### config.mk
export PLATFORM = ihp-sg13g2
export DESIGN_NAME = top2_frame_scheduler_flat
export DESIGN_NICKNAME = d
export VERILOG_FILES = /design/src/rtl/top2_frame_scheduler_if.sv /design/src/rtl/top2_frame_scheduler.sv /design/src/flat_wrapper.sv
export SDC_FILE = /design/constraint.sdc
export NUM_CORES = 1
export LEC_CHECK = 0
export BUFFER_PORTS_ARGS = -buffer_cell sg13g2_buf_4
export CORE_MARGIN = 20
export CORE_UTILIZATION = 25
export CTS_CLUSTER_DIAMETER = 60
export DETAILED_ROUTE_END_ITERATION = 8
export SLEW_MARGIN = 5
export SYNTH_ARGS = -nofsm -noshare
export SYNTH_HDL_FRONTEND = slang
export SYNTH_SLANG_ARGS = --single-unit
### constraint.sdc
create_clock -name clk -period 2 [get_ports clk]
set_input_delay 0.3 -clock clk [delete_from_list [all_inputs] [get_ports clk]]
set_output_delay 0.3 -clock clk [all_outputs]
set_load 0.01 [all_outputs]
### src/rtl/top2_frame_scheduler_if.sv
// Request-stream and result-port bundle for the frame scheduler.
// The slave modport is the scheduler side; the master modport is the sources plus the collector.
interface top2_frame_scheduler_if #(
    parameter int unsigned DATA_WIDTH = 32,
    parameter int unsigned NUM_REQ    = 4,
    parameter int unsigned COUNT_W    = 16
);
    localparam int unsigned ID_W = $clog2(NUM_REQ);

    logic [NUM_REQ-1:0]            req_valid;
    logic [NUM_REQ*DATA_WIDTH-1:0] req_data;
    logic [NUM_REQ-1:0]            req_last;
    logic [NUM_REQ-1:0]            req_ready;
    logic                          res_valid;
    logic                          res_ready;
    logic [ID_W-1:0]               res_id;
    logic [DATA_WIDTH-1:0]         res_largest;
    logic [DATA_WIDTH-1:0]         res_second;
    logic [COUNT_W-1:0]            res_count;
    logic                          res_short;

    modport master (
        output req_valid, req_data, req_last, res_ready,
        input  req_ready, res_valid, res_id, res_largest, res_second, res_count, res_short
    );

    modport slave (
        input  req_valid, req_data, req_last, res_ready,
        output req_ready, res_valid, res_id, res_largest, res_second, res_count, res_short
    );
endinterface

### src/rtl/top2_frame_scheduler.sv
// Round-robin frame scheduler that shares one largest/second-largest tracker
// between NUM_REQ sample streams. It reports {id, largest, second, count} once per frame.
module top2_frame_scheduler #(
    parameter int unsigned DATA_WIDTH = 32,
    parameter int unsigned NUM_REQ    = 4,
    parameter int unsigned COUNT_W    = 16
) (
    input  logic                   clk,
    input  logic                   resetn,
    top2_frame_scheduler_if.slave  bus
);
    localparam int unsigned ID_W = $clog2(NUM_REQ);

    typedef enum logic [1:0] {
        S_IDLE,
        S_STREAM,
        S_DONE
    } state_t;

    state_t                 r_state;
    state_t                 w_state_nxt;
    logic [ID_W-1:0]        r_grant;
    logic [ID_W-1:0]        r_last_grant;
    logic [ID_W-1:0]        w_rr_pick;
    logic                   w_any_valid;
    logic                   w_accept;
    logic                   w_beat_last;
    logic [DATA_WIDTH-1:0]  w_beat;
    logic [DATA_WIDTH-1:0]  r_largest;
    logic [DATA_WIDTH-1:0]  r_second;
    logic [DATA_WIDTH-1:0]  w_new_largest;
    logic [DATA_WIDTH-1:0]  w_new_second;
    logic [COUNT_W-1:0]     r_count;
    logic [COUNT_W-1:0]     w_new_count;

    logic [NUM_REQ-1:0]     r_req_ready;
    logic                   r_res_valid;
    logic [ID_W-1:0]        r_res_id;
    logic [DATA_WIDTH-1:0]  r_res_largest;
    logic [DATA_WIDTH-1:0]  r_res_second;
    logic [COUNT_W-1:0]     r_res_count;
    logic                   r_res_short;

    assign bus.req_ready   = r_req_ready;
    assign bus.res_valid   = r_res_valid;
    assign bus.res_id      = r_res_id;
    assign bus.res_largest = r_res_largest;
    assign bus.res_second  = r_res_second;
    assign bus.res_count   = r_res_count;
    assign bus.res_short   = r_res_short;

    // Round-robin pick: the first valid requester after last_grant. The descending scan lets the nearest one win.
    always_comb begin
        w_any_valid = |bus.req_valid;
        w_rr_pick   = r_last_grant;
        for (int k = int'(NUM_REQ); k >= 1; k--) begin
            for (int j = 0; j < int'(NUM_REQ); j++) begin
                if (bus.req_valid[j] && (j == ((int'(r_last_grant) + k) % int'(NUM_REQ)))) begin
                    w_rr_pick = ID_W'(j);
                end
            end
        end
    end

    // Granted lane mux and the tracker update for the current beat.
    always_comb begin
        w_beat      = '0;
        w_beat_last = 1'b0;
        for (int i = 0; i < int'(NUM_REQ); i++) begin
            if (r_grant == ID_W'(i)) begin
                w_beat      = bus.req_data[i*DATA_WIDTH +: DATA_WIDTH];
                w_beat_last = bus.req_last[i];
            end
        end
        w_accept      = |(r_req_ready & bus.req_valid);
        w_new_largest = r_largest;
        w_new_second  = r_second;
        if (w_beat >= r_largest) begin
            w_new_largest = w_beat;
            w_new_second  = r_largest;
        end else if (w_beat >= r_second) begin
            w_new_second  = w_beat;
        end
        w_new_count = (r_count == '1) ? r_count : r_count + COUNT_W'(1);
    end

    always_ff @(posedge clk) begin
        if (!resetn) begin
            r_state <= S_IDLE;
        end else begin
            r_state <= w_state_nxt;
        end
    end

    always_comb begin
        w_state_nxt = r_state;
        case (r_state)
            S_IDLE:   if (w_any_valid)                   w_state_nxt = S_STREAM;
            S_STREAM: if (w_accept && w_beat_last)       w_state_nxt = S_DONE;
            S_DONE:   if (r_res_valid && bus.res_ready)  w_state_nxt = S_IDLE;
            default:                                     w_state_nxt = S_IDLE;
        endcase
    end

    // Grant, tracker and result registers. The result is loaded on the last beat, including that beat.
    always_ff @(posedge clk) begin
        if (!resetn) begin
            r_grant       <= '0;
            r_last_grant  <= ID_W'(NUM_REQ - 1);
            r_largest     <= '0;
            r_second      <= '0;
            r_count       <= '0;
            r_req_ready   <= '0;
            r_res_valid   <= 1'b0;
            r_res_id      <= '0;
            r_res_largest <= '0;
            r_res_second  <= '0;
            r_res_count   <= '0;
            r_res_short   <= 1'b0;
        end else begin
            case (r_state)
                S_IDLE: begin
                    r_largest <= '0;
                    r_second  <= '0;
                    r_count   <= '0;
                    if (w_any_valid) begin
                        r_grant     <= w_rr_pick;
                        r_req_ready <= {{(NUM_REQ-1){1'b0}}, 1'b1} << w_rr_pick;
                    end
                end
                S_STREAM: begin
                    if (w_accept) begin
                        r_largest <= w_new_largest;
                        r_second  <= w_new_second;
                        r_count   <= w_new_count;
                        if (w_beat_last) begin
                            r_req_ready   <= '0;
                            r_res_valid   <= 1'b1;
                            r_res_id      <= r_grant;
                            r_res_largest <= w_new_largest;
                            r_res_second  <= w_new_second;
                            r_res_count   <= w_new_count;
                            r_res_short   <= (w_new_count < COUNT_W'(2));
                        end
                    end
                end
                S_DONE: begin
                    if (r_res_valid && bus.res_ready) begin
                        r_res_valid  <= 1'b0;
                        r_last_grant <= r_grant;
                    end
                end
                default: begin
                    r_req_ready <= '0;
                end
            endcase
        end
    end
endmodule

### src/flat_wrapper.sv
// flat-port wrapper written by rule: the top's interface ports become plain ports
module top2_frame_scheduler_flat 
#(
    parameter int unsigned DATA_WIDTH = 32,
    parameter int unsigned NUM_REQ    = 4,
    parameter int unsigned COUNT_W    = 16
)
  (clk, resetn, bus_req_valid, bus_req_data, bus_req_last, bus_res_ready, bus_req_ready, bus_res_valid, bus_res_id, bus_res_largest, bus_res_second, bus_res_count, bus_res_short);
  top2_frame_scheduler_if #(.DATA_WIDTH(DATA_WIDTH), .NUM_REQ(NUM_REQ), .COUNT_W(COUNT_W)) bus_i ();
  input  logic clk;
  input  logic resetn;
  input wire logic [$bits(bus_i.req_valid)-1:0] bus_req_valid;
  input wire logic [$bits(bus_i.req_data)-1:0] bus_req_data;
  input wire logic [$bits(bus_i.req_last)-1:0] bus_req_last;
  input wire logic [$bits(bus_i.res_ready)-1:0] bus_res_ready;
  output wire logic [$bits(bus_i.req_ready)-1:0] bus_req_ready;
  output wire logic [$bits(bus_i.res_valid)-1:0] bus_res_valid;
  output wire logic [$bits(bus_i.res_id)-1:0] bus_res_id;
  output wire logic [$bits(bus_i.res_largest)-1:0] bus_res_largest;
  output wire logic [$bits(bus_i.res_second)-1:0] bus_res_second;
  output wire logic [$bits(bus_i.res_count)-1:0] bus_res_count;
  output wire logic [$bits(bus_i.res_short)-1:0] bus_res_short;
  assign bus_i.req_valid = bus_req_valid;
  assign bus_i.req_data = bus_req_data;
  assign bus_i.req_last = bus_req_last;
  assign bus_i.res_ready = bus_res_ready;
  assign bus_req_ready = bus_i.req_ready;
  assign bus_res_valid = bus_i.res_valid;
  assign bus_res_id = bus_i.res_id;
  assign bus_res_largest = bus_i.res_largest;
  assign bus_res_second = bus_i.res_second;
  assign bus_res_count = bus_i.res_count;
  assign bus_res_short = bus_i.res_short;
  top2_frame_scheduler #(.DATA_WIDTH(DATA_WIDTH), .NUM_REQ(NUM_REQ), .COUNT_W(COUNT_W)) u_core (.clk(clk), .resetn(resetn), .bus(bus_i));
endmodule
==> reports/results.md, run 1 <==
- WL Metal2: 32500 um
- clk slew on worst S/H paths: 20 ps
- gp weighted congestion: 0.574
- Tot Pwr: 0.0123 W
- Post-Syn Instances: 1393
- number of nets at the end of the flow: 2215
- number of iterations in the first detailed-routing pass: 5
- Metal4 wirelength from detailed routing: 3170 um
- Internal Power: 0.00962 W
- max-fanout violation count: 1
- Die Y-Extent: 329 um
- most instantiated library cell after synthesis: dfrbpq_1
- Hold WC Path Type: input pin to flip-flop
- power per cell area: 388 mW/mm^2
- global route overflow: 0
- detailed-route wire length per cell: 31.1 um
- worst clock skew on the final layout: 25.3 ps
- Yosys Warn Count: 1
- H-tree depth reported by CTS: 5
- Worst Slack Setup Final: -386 ps
- latest clock arrival within the worst-skew pair: 310 ps
- remaining antenna violation count: 0
- total CTS buffers: 49
- max_cap viols: 0
- Longest Clk Path Bufs: 3
- number of global-route vias before repair: 12900
- clock network power share: 0.409
- final std cells w/o fill: 2088
- number of DRC markers in iteration 0: 737
- # setup viols final: 126
- Top FF cell, synth: dfrbpq_1
- Filler Cell Count: 5051
- root cell of the clock tree: buf_16
- Vias/cell: 6.13
- kind of launch point of the worst setup path: flip-flop
- area share of the largest cell type after synthesis: 0.408
- maximum number of pins on one net before global-route repair: 17
- cells taking the most area after synthesis: dfrbpq_1, o21ai_1, mux4_1
- total negative setup slack: -38850 ps
- total via count after detailed routing: 12800
- biggest fanout along the worst timing path: 8
- HPWL after DPL: 51500 um
- post-synthesis register bit count: 174
- number of antenna violations at the first check in global routing: 0
- WS Path Type: flip-flop to flip-flop
- effective utilization at floorplan: 0.255
- dominant cell type by area after synthesis: dfrbpq_1
- Row Count: 75
- GRT Total Usage: 0.0769
- switching fraction of total power: 0.216
- first-pass GRT wire length: 95900 um
- fraction of layout instances using a drive strength above 1: 0.246
- TritonCTS clock tree: built
- headroom to the max-slew limit: 0.796
- Taps Inserted: 0
- Netlist Area Pre-Place: 0.0209 sq mm
- DR WL Metal3: 29100 um
- total die area: 0.108 sq mm
- outcome: finished with violations
- number of failing hold endpoints at the final stage: 0
- x dimension of the die: 329 um
- core footprint: 0.0818 sq mm
- share of total power in sequential cells: 0.396
- Net Sw Power: 0.00265 W
- Area growth syn-to-layout: 51.6%
- Static Leak: 3400 nW
- data required time at the worst endpoint: 2160 ps
- endpoint type of the worst setup path: flip-flop
- share of synthesized area occupied by flip-flops and latches: 0.408
- data arrival at the endpoint of the critical path: 2550 ps
- share of the clock period used by the worst path after layout: 1.19
- unrepaired setup endpoints after global routing: true
- number of diodes: 0
- Tmin final: 2390 ps
- Max VDD drop: 11600 uV
- IO buf count: 226
- number of placed instances, taps included: 1978
- average footprint of a synthesized cell: 15.0 sq um
- Post-synth top cells: dfrbpq_1, o21ai_1, nor2_1
- count of different cell masters after synthesis: 34
- total DRC errors in the routed layout: 0
- maximum clock frequency: 419 MHz
- violated checks: fanout limit, setup timing
- TritonCTS sink count: 174
- Tightest Pin Transition: 510 ps
- relative contribution of combinational cells to total power: 0.195
- final WL: 64900 um
- number of top-level pins: 227
- number of pins with negative max-slew slack in the final report: 0
registers in the layout (all words and copies together), names as in the netlist:
register / flops
u_core.r_state: 2
u_core.bus.res_short: 1
u_core.r_second: 32
u_core.r_count: 16
u_core.r_largest: 32
u_core.bus.res_second: 32
u_core.bus.res_largest: 32
u_core.bus.res_valid: 1
u_core.bus.req_ready: 4
u_core.r_last_grant: 2
u_core.bus.res_count: 16
u_core.bus.res_id: 2
u_core.r_grant: 2
cell families (layout without fill, tap and decap cells):
logic type      count (synthesis)  after routing  synth area share
flops                         174            174             0.408
other cells                     1            174          0.000348
buf+inv                       237            759            0.0918
simple gates                  499            499             0.209
compound gates                416            416             0.203
mux                            50             50            0.0760
xor+xnor                       16             16            0.0111
routing by layer:
| metal | global-route usage | vias to the layer above | part of all wire |
|---|---|---|---|
| Metal1 | - | 6404 | - |
| Metal2 | 0.189 | 5841 | 0.50 |
| Metal3 | 0.124 | 543 | 0.45 |
| Metal4 | 0.00126 | 17 | 0.049 |
| Metal5 | 0 | - | 0.0016 |
placed cells by master, fill, tap and decap left out, types with 5 or more instances in the layout:
| master | count |
|---|---|
| nand3_1 | 47 |
| buf_2 | 52 |
| nor4_1 | 8 |
| xnor2_1 | 12 |
| and3_1 | 11 |
| mux2_1 | 14 |
| buf_1 | 226 |
| buf_4 | 240 |
| a21oi_1 | 58 |
| buf_16 | 70 |
| nor2_1 | 121 |
| o21ai_1 | 158 |
| and2_1 | 51 |
| inv_1 | 92 |
| a21oi_2 | 48 |
| nand2_2 | 9 |
| nand2b_1 | 28 |
| mux4_1 | 34 |
| a21o_1 | 8 |
| nor4_2 | 5 |
| dfrbpq_1 | 173 |
| a221oi_1 | 46 |
| a22oi_1 | 97 |
| nor3_1 | 17 |
| nor2b_1 | 15 |
| buf_8 | 77 |
| nand2_1 | 97 |
| tiehi | 174 |
| nand4_1 | 72 |
layout make-up:
type	count	area, sq um	area share
multi-input combinational	981	10800	0.340
timing repair buffer	616	8360	0.264
inverter	80	439	0.0139
clock buffer	49	2220	0.0702
sequential	174	8530	0.269
clock inverter	14	76.2	0.00241
tie	174	1260	0.0399
power by group through the flow:
stage / Sequential [W] / Clock, W / Combinational (W)
after floorplan: 0.00489 / 0 / 0.00107
after global placement: 0.00490 / 0 / 0.00196
after detailed placement: 0.00490 / 0 / 0.00199
after CTS: 0.00487 / 0.00505 / 0.00227
after global routing: 0.00487 / 0.00521 / 0.00258
final: 0.00487 / 0.00502 / 0.00240
stage by stage:
stage / utilization / hold slack, ps / setup WS, ps / instance area, sq um
final: 0.387 / 247 / -386 / 31700
after global routing: 0.387 / 198 / -571 / 31700
after CTS: 0.378 / 231 / -384 / 31000
after detailed placement: 0.335 / 297 / -496 / 27400
after global placement: 0.335 / 287 / -404 / 27400
after floorplan: - / 272 / -10.8 / 22100
worst max-delay path, stage by stage, from the launching register on:
cell	delay, ps
dfrbpq_2	200
buf_8	90
buf_16	80
mux4_1	300
buf_2	160
nor2b_1	90
a221oi_1	180
o21ai_1	120
a221oi_1	270
buf_1	160
nor2_2	70
buf_8	100
buf_8	80
a221oi_1	200
o21ai_1	120
path summary, 6_finish.rpt:
path | startpoint | to | cells after the start | slack, ps
min | resetn | u_core.bus.res_second[31] | 3 | 250
max reg2reg | u_core.r_grant[0] | u_core.bus.res_second[2] | 14 | -390
min reg2reg | u_core.bus.res_id[0] | u_core.bus.res_id[0] | 2 | 300
max | u_core.r_grant[0] | u_core.bus.res_second[2] | 14 | -390
timing repair:
action                     4_1_cts  5_1_grt
hold buffers                     0        0
pin swaps                       68      124
setup buffers                   36       24
gates resized for setup        131       84
hold endpoints to repair         0        0
setup endpoints to repair      126      126
Note: power is estimated with default switching activity, not from simulation.
==> run 2, diff against run 1 <==
Clock period 2 ns to 2.3 ns, I/O delays scaled along.
==> run 2 against run 1 <==
Net effect:
- the flow still finishes with violations (fanout limit, setup timing)
- clock power decreased by 13%
- via count decreased by 4.5%
- clock-buffer cell count unchanged
- sequential share of layout area increased by 1.5 points
- setup slack improved by 290 ps
- total power decreased by 15%
- clock skew decreased by 17 ps
- non-clock buffer count decreased by 77
==> reports/results.md, run 2 (synthesis gave the netlist of run 1 again) <==
- total CTS buffers: 49
- Taps Inserted: 0
- biggest fanout along the worst timing path: 8
- number of iterations in the first detailed-routing pass: 5
- max_cap viols: 0
- Tightest Pin Transition: 367 ps
- Hold WC Path Type: input pin to flip-flop
- unrepaired setup endpoints after global routing: true
- CTS hold repair buffers: 0
- root cell of the clock tree: buf_16
- IO buf count: 226
- number of pins with negative max-slew slack in the final report: 0
- Vias/cell: 6.08
- # setup viols final: 73
- data arrival at the endpoint of the critical path: 2560 ps
- HPWL after DPL: 51200 um
- worst hold slack: 228 ps
- first-pass GRT wire length: 93000 um
- number of global-route vias before repair: 12400
- TritonCTS sink count: 174
- outcome: finished with violations
- WS Path Type: flip-flop to flip-flop
- maximum clock frequency: 417 MHz
- global route overflow: 0
- Worst Slack Setup Final: -98.3 ps
- H-tree depth reported by CTS: 5
- GRT Total Usage: 0.0751
- Max VDD drop: 20100 uV
- number of DRC markers in iteration 0: 639
- total DRC errors in the routed layout: 0
- number of nets at the end of the flow: 2138
- Placed Area: 0.0269 sq mm
- total die area: 0.108 sq mm
- headroom to the max-slew limit: 0.854
- most common library cell in the layout ignoring fill and taps: buf_4
- share of the clock period used by the worst path after layout: 1.04
- Area growth syn-to-layout: 43.8%
- endpoint type of the worst setup path: flip-flop
- data required time at the worst endpoint: 2460 ps
- Tmin final: 2400 ps
- number of failing hold endpoints at the final stage: 0
- total via count after detailed routing: 12200
- remaining antenna violation count: 0
- gp weighted congestion: 0.552
- Die Y-Extent: 329 um
- core footprint: 0.0818 sq mm
- Non-Filler Cell Area, Final: 0.0300 sq mm
- Static Leak: 3460 nW
- Longest Clk Path Bufs: 3
- violated checks: fanout limit, setup timing
- effective utilization at floorplan: 0.255
- number of top-level pins: 227
- clk slew on worst S/H paths: 20 ps
- number of antenna violations at the first check in global routing: 1
- latest clock arrival within the worst-skew pair: 290 ps
- fraction of layout instances using a drive strength above 1: 0.222
- power per cell area: 346 mW/mm^2
- kind of launch point of the worst setup path: flip-flop
- worst clock skew on the final layout: 7.90 ps
- maximum number of pins on one net before global-route repair: 17
- max-fanout violation count: 1
- top library cells by usage in the layout, fill and taps aside: buf_4, buf_1, tiehi
- TritonCTS clock tree: built
- x dimension of the die: 329 um
- final WL: 62900 um
- detailed-route wire length per cell: 31.3 um
- Row Count: 75
[run 2: worst max-delay path: stages (launching register included)]
cell and delay (ps):
dfrbpq_2 200, buf_8 100, buf_16 90, buf_8 70
mux4_1 300, xnor2_1 100, nand4_1 190, a221oi_1 180
and4_1 180, a221oi_1 70, buf_2 110, buf_2 90
o21ai_1 150, buf_4 170, buf_8 80, nand4_1 120
nand3_1 70
[run 2: area by class of cell]
| type | instances | area, sq um |
|---|---|---|
| Antenna cell | 1 | 5.44 |
| Clock buffer | 49 | 2220 |
| Clock inverter | 14 | 76.2 |
| Fill cell | 5201 | 51800 |
| Inverter | 80 | 435 |
| Multi-Input combinational cell | 981 | 10600 |
| Sequential cell | 174 | 8530 |
| Tie cell | 174 | 1260 |
| Timing Repair Buffer | 539 | 6910 |
[run 2: timing repair]
action | CTS | global route
setup buffers | 23 | 17
gates resized for setup | 58 | 40
pin swaps | 37 | 46
endpoints found under the setup margin | 126 | 126
[run 2: path summary, 6_finish.rpt]
path	start	end	slack [ps]	cells after the start
worst min register to register	u_core.bus.res_count[5]	u_core.bus.res_count[5]	300	2
worst max register to register	u_core.r_grant[0]	u_core.r_second[30]	-100	16
worst min-delay path	resetn	u_core.r_last_grant[1]	230	2
worst max-delay path	u_core.r_grant[0]	u_core.r_second[30]	-100	16
[run 2: power breakdown]
part / switching, W / internal, W
combinational: 0.000938 / 0.000877
sequential: 0.0000420 / 0.00419
clock: 0.00124 / 0.00310
[run 2: per-stage QoR]
step                setup slack (ps)  power, W  std cells  TNS, ps   util
detailed placement              -324   0.00592       1912   -26770  0.328
floorplan                        286   0.00518       1566        0      -
finish                         -98.3    0.0104       2012    -3110  0.367
global placement                -236   0.00590       1911   -20390  0.328
global route                    -269    0.0107       2012   -24410  0.367
CTS                             -106    0.0104       1998    -6640  0.363
[run 2: per-layer routing]
layer / GRT usage / vias up / wire length, um
Metal5: 0 / - / 15
Metal4: 0.00185 / 2 / 2650
Metal3: 0.120 / 452 / 28200
Metal2: 0.185 / 5530 / 32000
Metal1: - / 6249 / -
==> run 3, diff against run 2 <==
Settings changed: ABC_AREA set to 1, CAP_MARGIN set to 15.
==> run 3 against run 2 <==
Net effect:
- the run ends with fanout limit unresolved
- final cell count increased by 10%
- non-clock buffer count decreased by 11
- via count decreased by 0.31%
- wire length decreased by 5.7%
- clock skew about the same
- critical path depth increased by 5
- die area decreased by 1.5%
- sequential power increased by 6.8%
- area after synthesis decreased by 1.7%
- cell area decreased by 0.25%
- largest power group is now combinational logic
- highest routed layer unchanged
==> reports/results.md, run 3 <==
- outcome: finished with violations
- violated checks: fanout limit
- total DRC errors in the routed layout: 0
- WL Metal2: 31600 um
- count of different cell masters after synthesis: 36
- max-fanout violation count: 1
- CTS hold repair buffers: 0
- cells taking the most area after synthesis: dfrbpq_1, nand2_1, a21oi_1
- Row Count: 75
- DR WL Metal3: 25900 um
- number of diodes: 0
- Taps Inserted: 0
- worst hold slack: 282 ps
- GRT Total Usage: 0.0703
- slowest cell delay on critical path: 220 ps
- top library cells by usage in the layout, fill and taps aside: nand2_1, buf_4, buf_1
- maximum clock frequency: 440 MHz
- TritonCTS sink count: 174
- Tightest Pin Transition: 354 ps
- endpoint type of the worst setup path: flip-flop
- # setup viols final: 0
- power per cell area: 571 mW/mm^2
- core footprint: 0.0811 sq mm
- most instantiated library cell after synthesis: nand2_1
- most common library cell in the layout ignoring fill and taps: nand2_1
- number of pins with negative max-slew slack in the final report: 0
- biggest fanout along the worst timing path: 8
- Hold WC Path Type: input pin to flip-flop
- number of DRC markers in iteration 0: 696
- total via count after detailed routing: 12200
- Post-synth top cells: nand2_1, dfrbpq_1, a21oi_1
- total die area: 0.107 sq mm
- effective utilization at floorplan: 0.253
- total CTS buffers: 49
- cell-by-cell trace of the critical path: buf_2 -> nand2_2 -> buf_8 -> buf_16 -> o21ai_1 -> nor2_2 -> inv_2 -> nor2_2 -> a21oi_2 -> nand4_1 -> nor2_2 -> nand2_2 -> nor3_2 -> nand2_2 -> nand2_2 -> buf_8 -> buf_1 -> nand2_2 -> nand3_1 -> nand3_1 -> a21oi_1
- IO buf count: 226
- global route overflow: 0
- number of top-level pins: 227
- Die Y-Extent: 327 um
- post-synthesis register bit count: 174
- fraction of layout instances using a drive strength above 1: 0.269
- area share of the largest cell type after synthesis: 0.415
- Tmin final: 2270 ps
- average footprint of a synthesized cell: 13.2 sq um
- first-pass GRT wire length: 85900 um
- Metal4 wirelength from detailed routing: 1760 um
- share of synthesized area occupied by flip-flops and latches: 0.415
- Critical-path top delay cell: dfrbpq_2
- Vias/cell: 5.50
- number of nets at the end of the flow: 2346
- HPWL after DPL: 47600 um
- root cell of the clock tree: buf_16
- startpoint of the most critical register-to-register path: u_core.r_grant[1]
- capture point of the critical path: u_core.r_second[3]
- max_cap viols: 0
- worst clock skew on the final layout: 8.11 ps
- Filler Cell Count: 5230
- Post-Syn Instances: 1556
- gp weighted congestion: 0.529
- clk slew on worst S/H paths: 20 ps
- H-tree depth reported by CTS: 5
- Non-Filler Cell Area, Final: 0.0299 sq mm
- x dimension of the die: 327 um
- Netlist Area Pre-Place: 0.0205 sq mm
- number of global-route vias before repair: 11900
- number of antenna violations at the first check in global routing: 0
- maximum number of pins on one net before global-route repair: 17
- end-of-flow core utilization: 0.369
- Yosys Warn Count: 1
- Longest Clk Path Bufs: 3
- setup slack of the worst register-to-register path: 30 ps
- WS Path Type: flip-flop to flip-flop
- dominant cell type by area after synthesis: dfrbpq_1
- final WL: 59300 um
- number of iterations in the first detailed-routing pass: 5
- kind of launch point of the worst setup path: flip-flop
- Max VDD drop: 19000 uV
- Placed Area: 0.0262 sq mm
- share of the clock period used by the worst path after layout: 0.988
- headroom to the max-slew limit: 0.859
- Top FF cell, synth: dfrbpq_1
- cell mode on critical path: nand2_2
- unrepaired setup endpoints after global routing: true
- latest clock arrival within the worst-skew pair: 300 ps
- end of the worst register-to-register path: u_core.r_second[3]
- total negative setup slack: 0 ps
- detailed-route wire length per cell: 26.7 um
- Top Metal Used: Metal5
- hold wc startpoint: resetn
- number of failing hold endpoints at the final stage: 0
- data arrival at the endpoint of the critical path: 2440 ps
- remaining antenna violation count: 0
- Static Leak: 3400 nW
- data required time at the worst endpoint: 2460 ps
- worst reg-to-reg path cell count: 21
- TritonCTS clock tree: built
- Setup crit start: u_core.r_grant[1]
- Area growth syn-to-layout: 45.9%
==> run 3: cell count changes in the layout (fill, tap and decap cells not counted), sizes merged, moves of 22 or more <==
cell,delta
inv,+87
nand4,-66
nand3,+95
a221oi,-44
mux4,-34
and2,-49
a21oi,+63
nand2,+291
o21ai,-22
a22oi,-42
==> run 3: timing repair <==
item / in CTS / in global routing
setup buffers: 26 / 44
gates resized for setup: 18 / 176
cloned: 0 / 0
setup endpoints to repair: 125 / 146
pin swaps: 9 / 68
==> run 3: power breakdown <==
part | total [W] | switching, W | internal (W)
sequential | 0.00453 | 0.000115 | 0.00442
clock | 0.00434 | 0.00123 | 0.00310
combinational | 0.00823 | 0.00455 | 0.00368
total | 0.0171 | 0.00590 | 0.0112
==> run 3: logic make-up (layout without fill, tap and decap cells) <==
logic type,count (synthesis),count (layout),synth area share
buffers and inverters,268,758,0.111
AO/OA/AOI/OAI,362,362,0.165
other,1,174,0.000354
XOR/XNOR,14,14,0.00990
flip-flops,174,174,0.415
AND/OR/NAND/NOR,737,737,0.298
==> run 3: worst min-delay path by stage <==
stage	endpoint	cells after the start
after floorplan	u_core.r_largest[10]	2
after global placement	u_core.r_largest[20]	2
after detailed placement	u_core.r_largest[27]	2
after CTS	u_core.bus.res_second[24]	3
after global routing	u_core.bus.res_second[24]	3
final	u_core.bus.res_second[24]	3
==> run 3: area by class of cell <==
type	count	area [sq um]	area share
Sequential cell	174	8530	0.285
Timing Repair Buffer	528	6730	0.225
Multi-Input combinational cell	1113	10200	0.339
Inverter	167	969	0.0324
Tie cell	174	1260	0.0422
Clock inverter	14	76.2	0.00254
Clock buffer	49	2220	0.0742
==> run 3: metrics by stage <==
| step | power, W | setup WS, ps | std cells |
|---|---|---|---|
| 3_3_place_gp | 0.0112 | -154 | 2094 |
| 3_5_place_dp | 0.0113 | -162 | 2094 |
| 4_1_cts | 0.0159 | 0.379 | 2183 |
| 2_1_floorplan | 0.00878 | 410 | 1729 |
| 5_1_grt | 0.0181 | -195 | 2219 |
| 6_report | 0.0171 | 27.6 | 2219 |
==> run 3: per-layer routing <==
layer   vias to the layer above  GRT usage
Metal1                     6382          -
Metal2                     5483      0.174
Metal3                      328      0.113
Metal4                        2   0.000398
Metal5                        -          0
==> run 3: critical path, delay by kind of cell (launching register included) <==
| family | cells | cell delay [ps] |
|---|---|---|
| buf+inv | 6 | 540 |
| compound gates | 3 | 340 |
| simple gates | 12 | 1030 |
| flops | 1 | 220 |
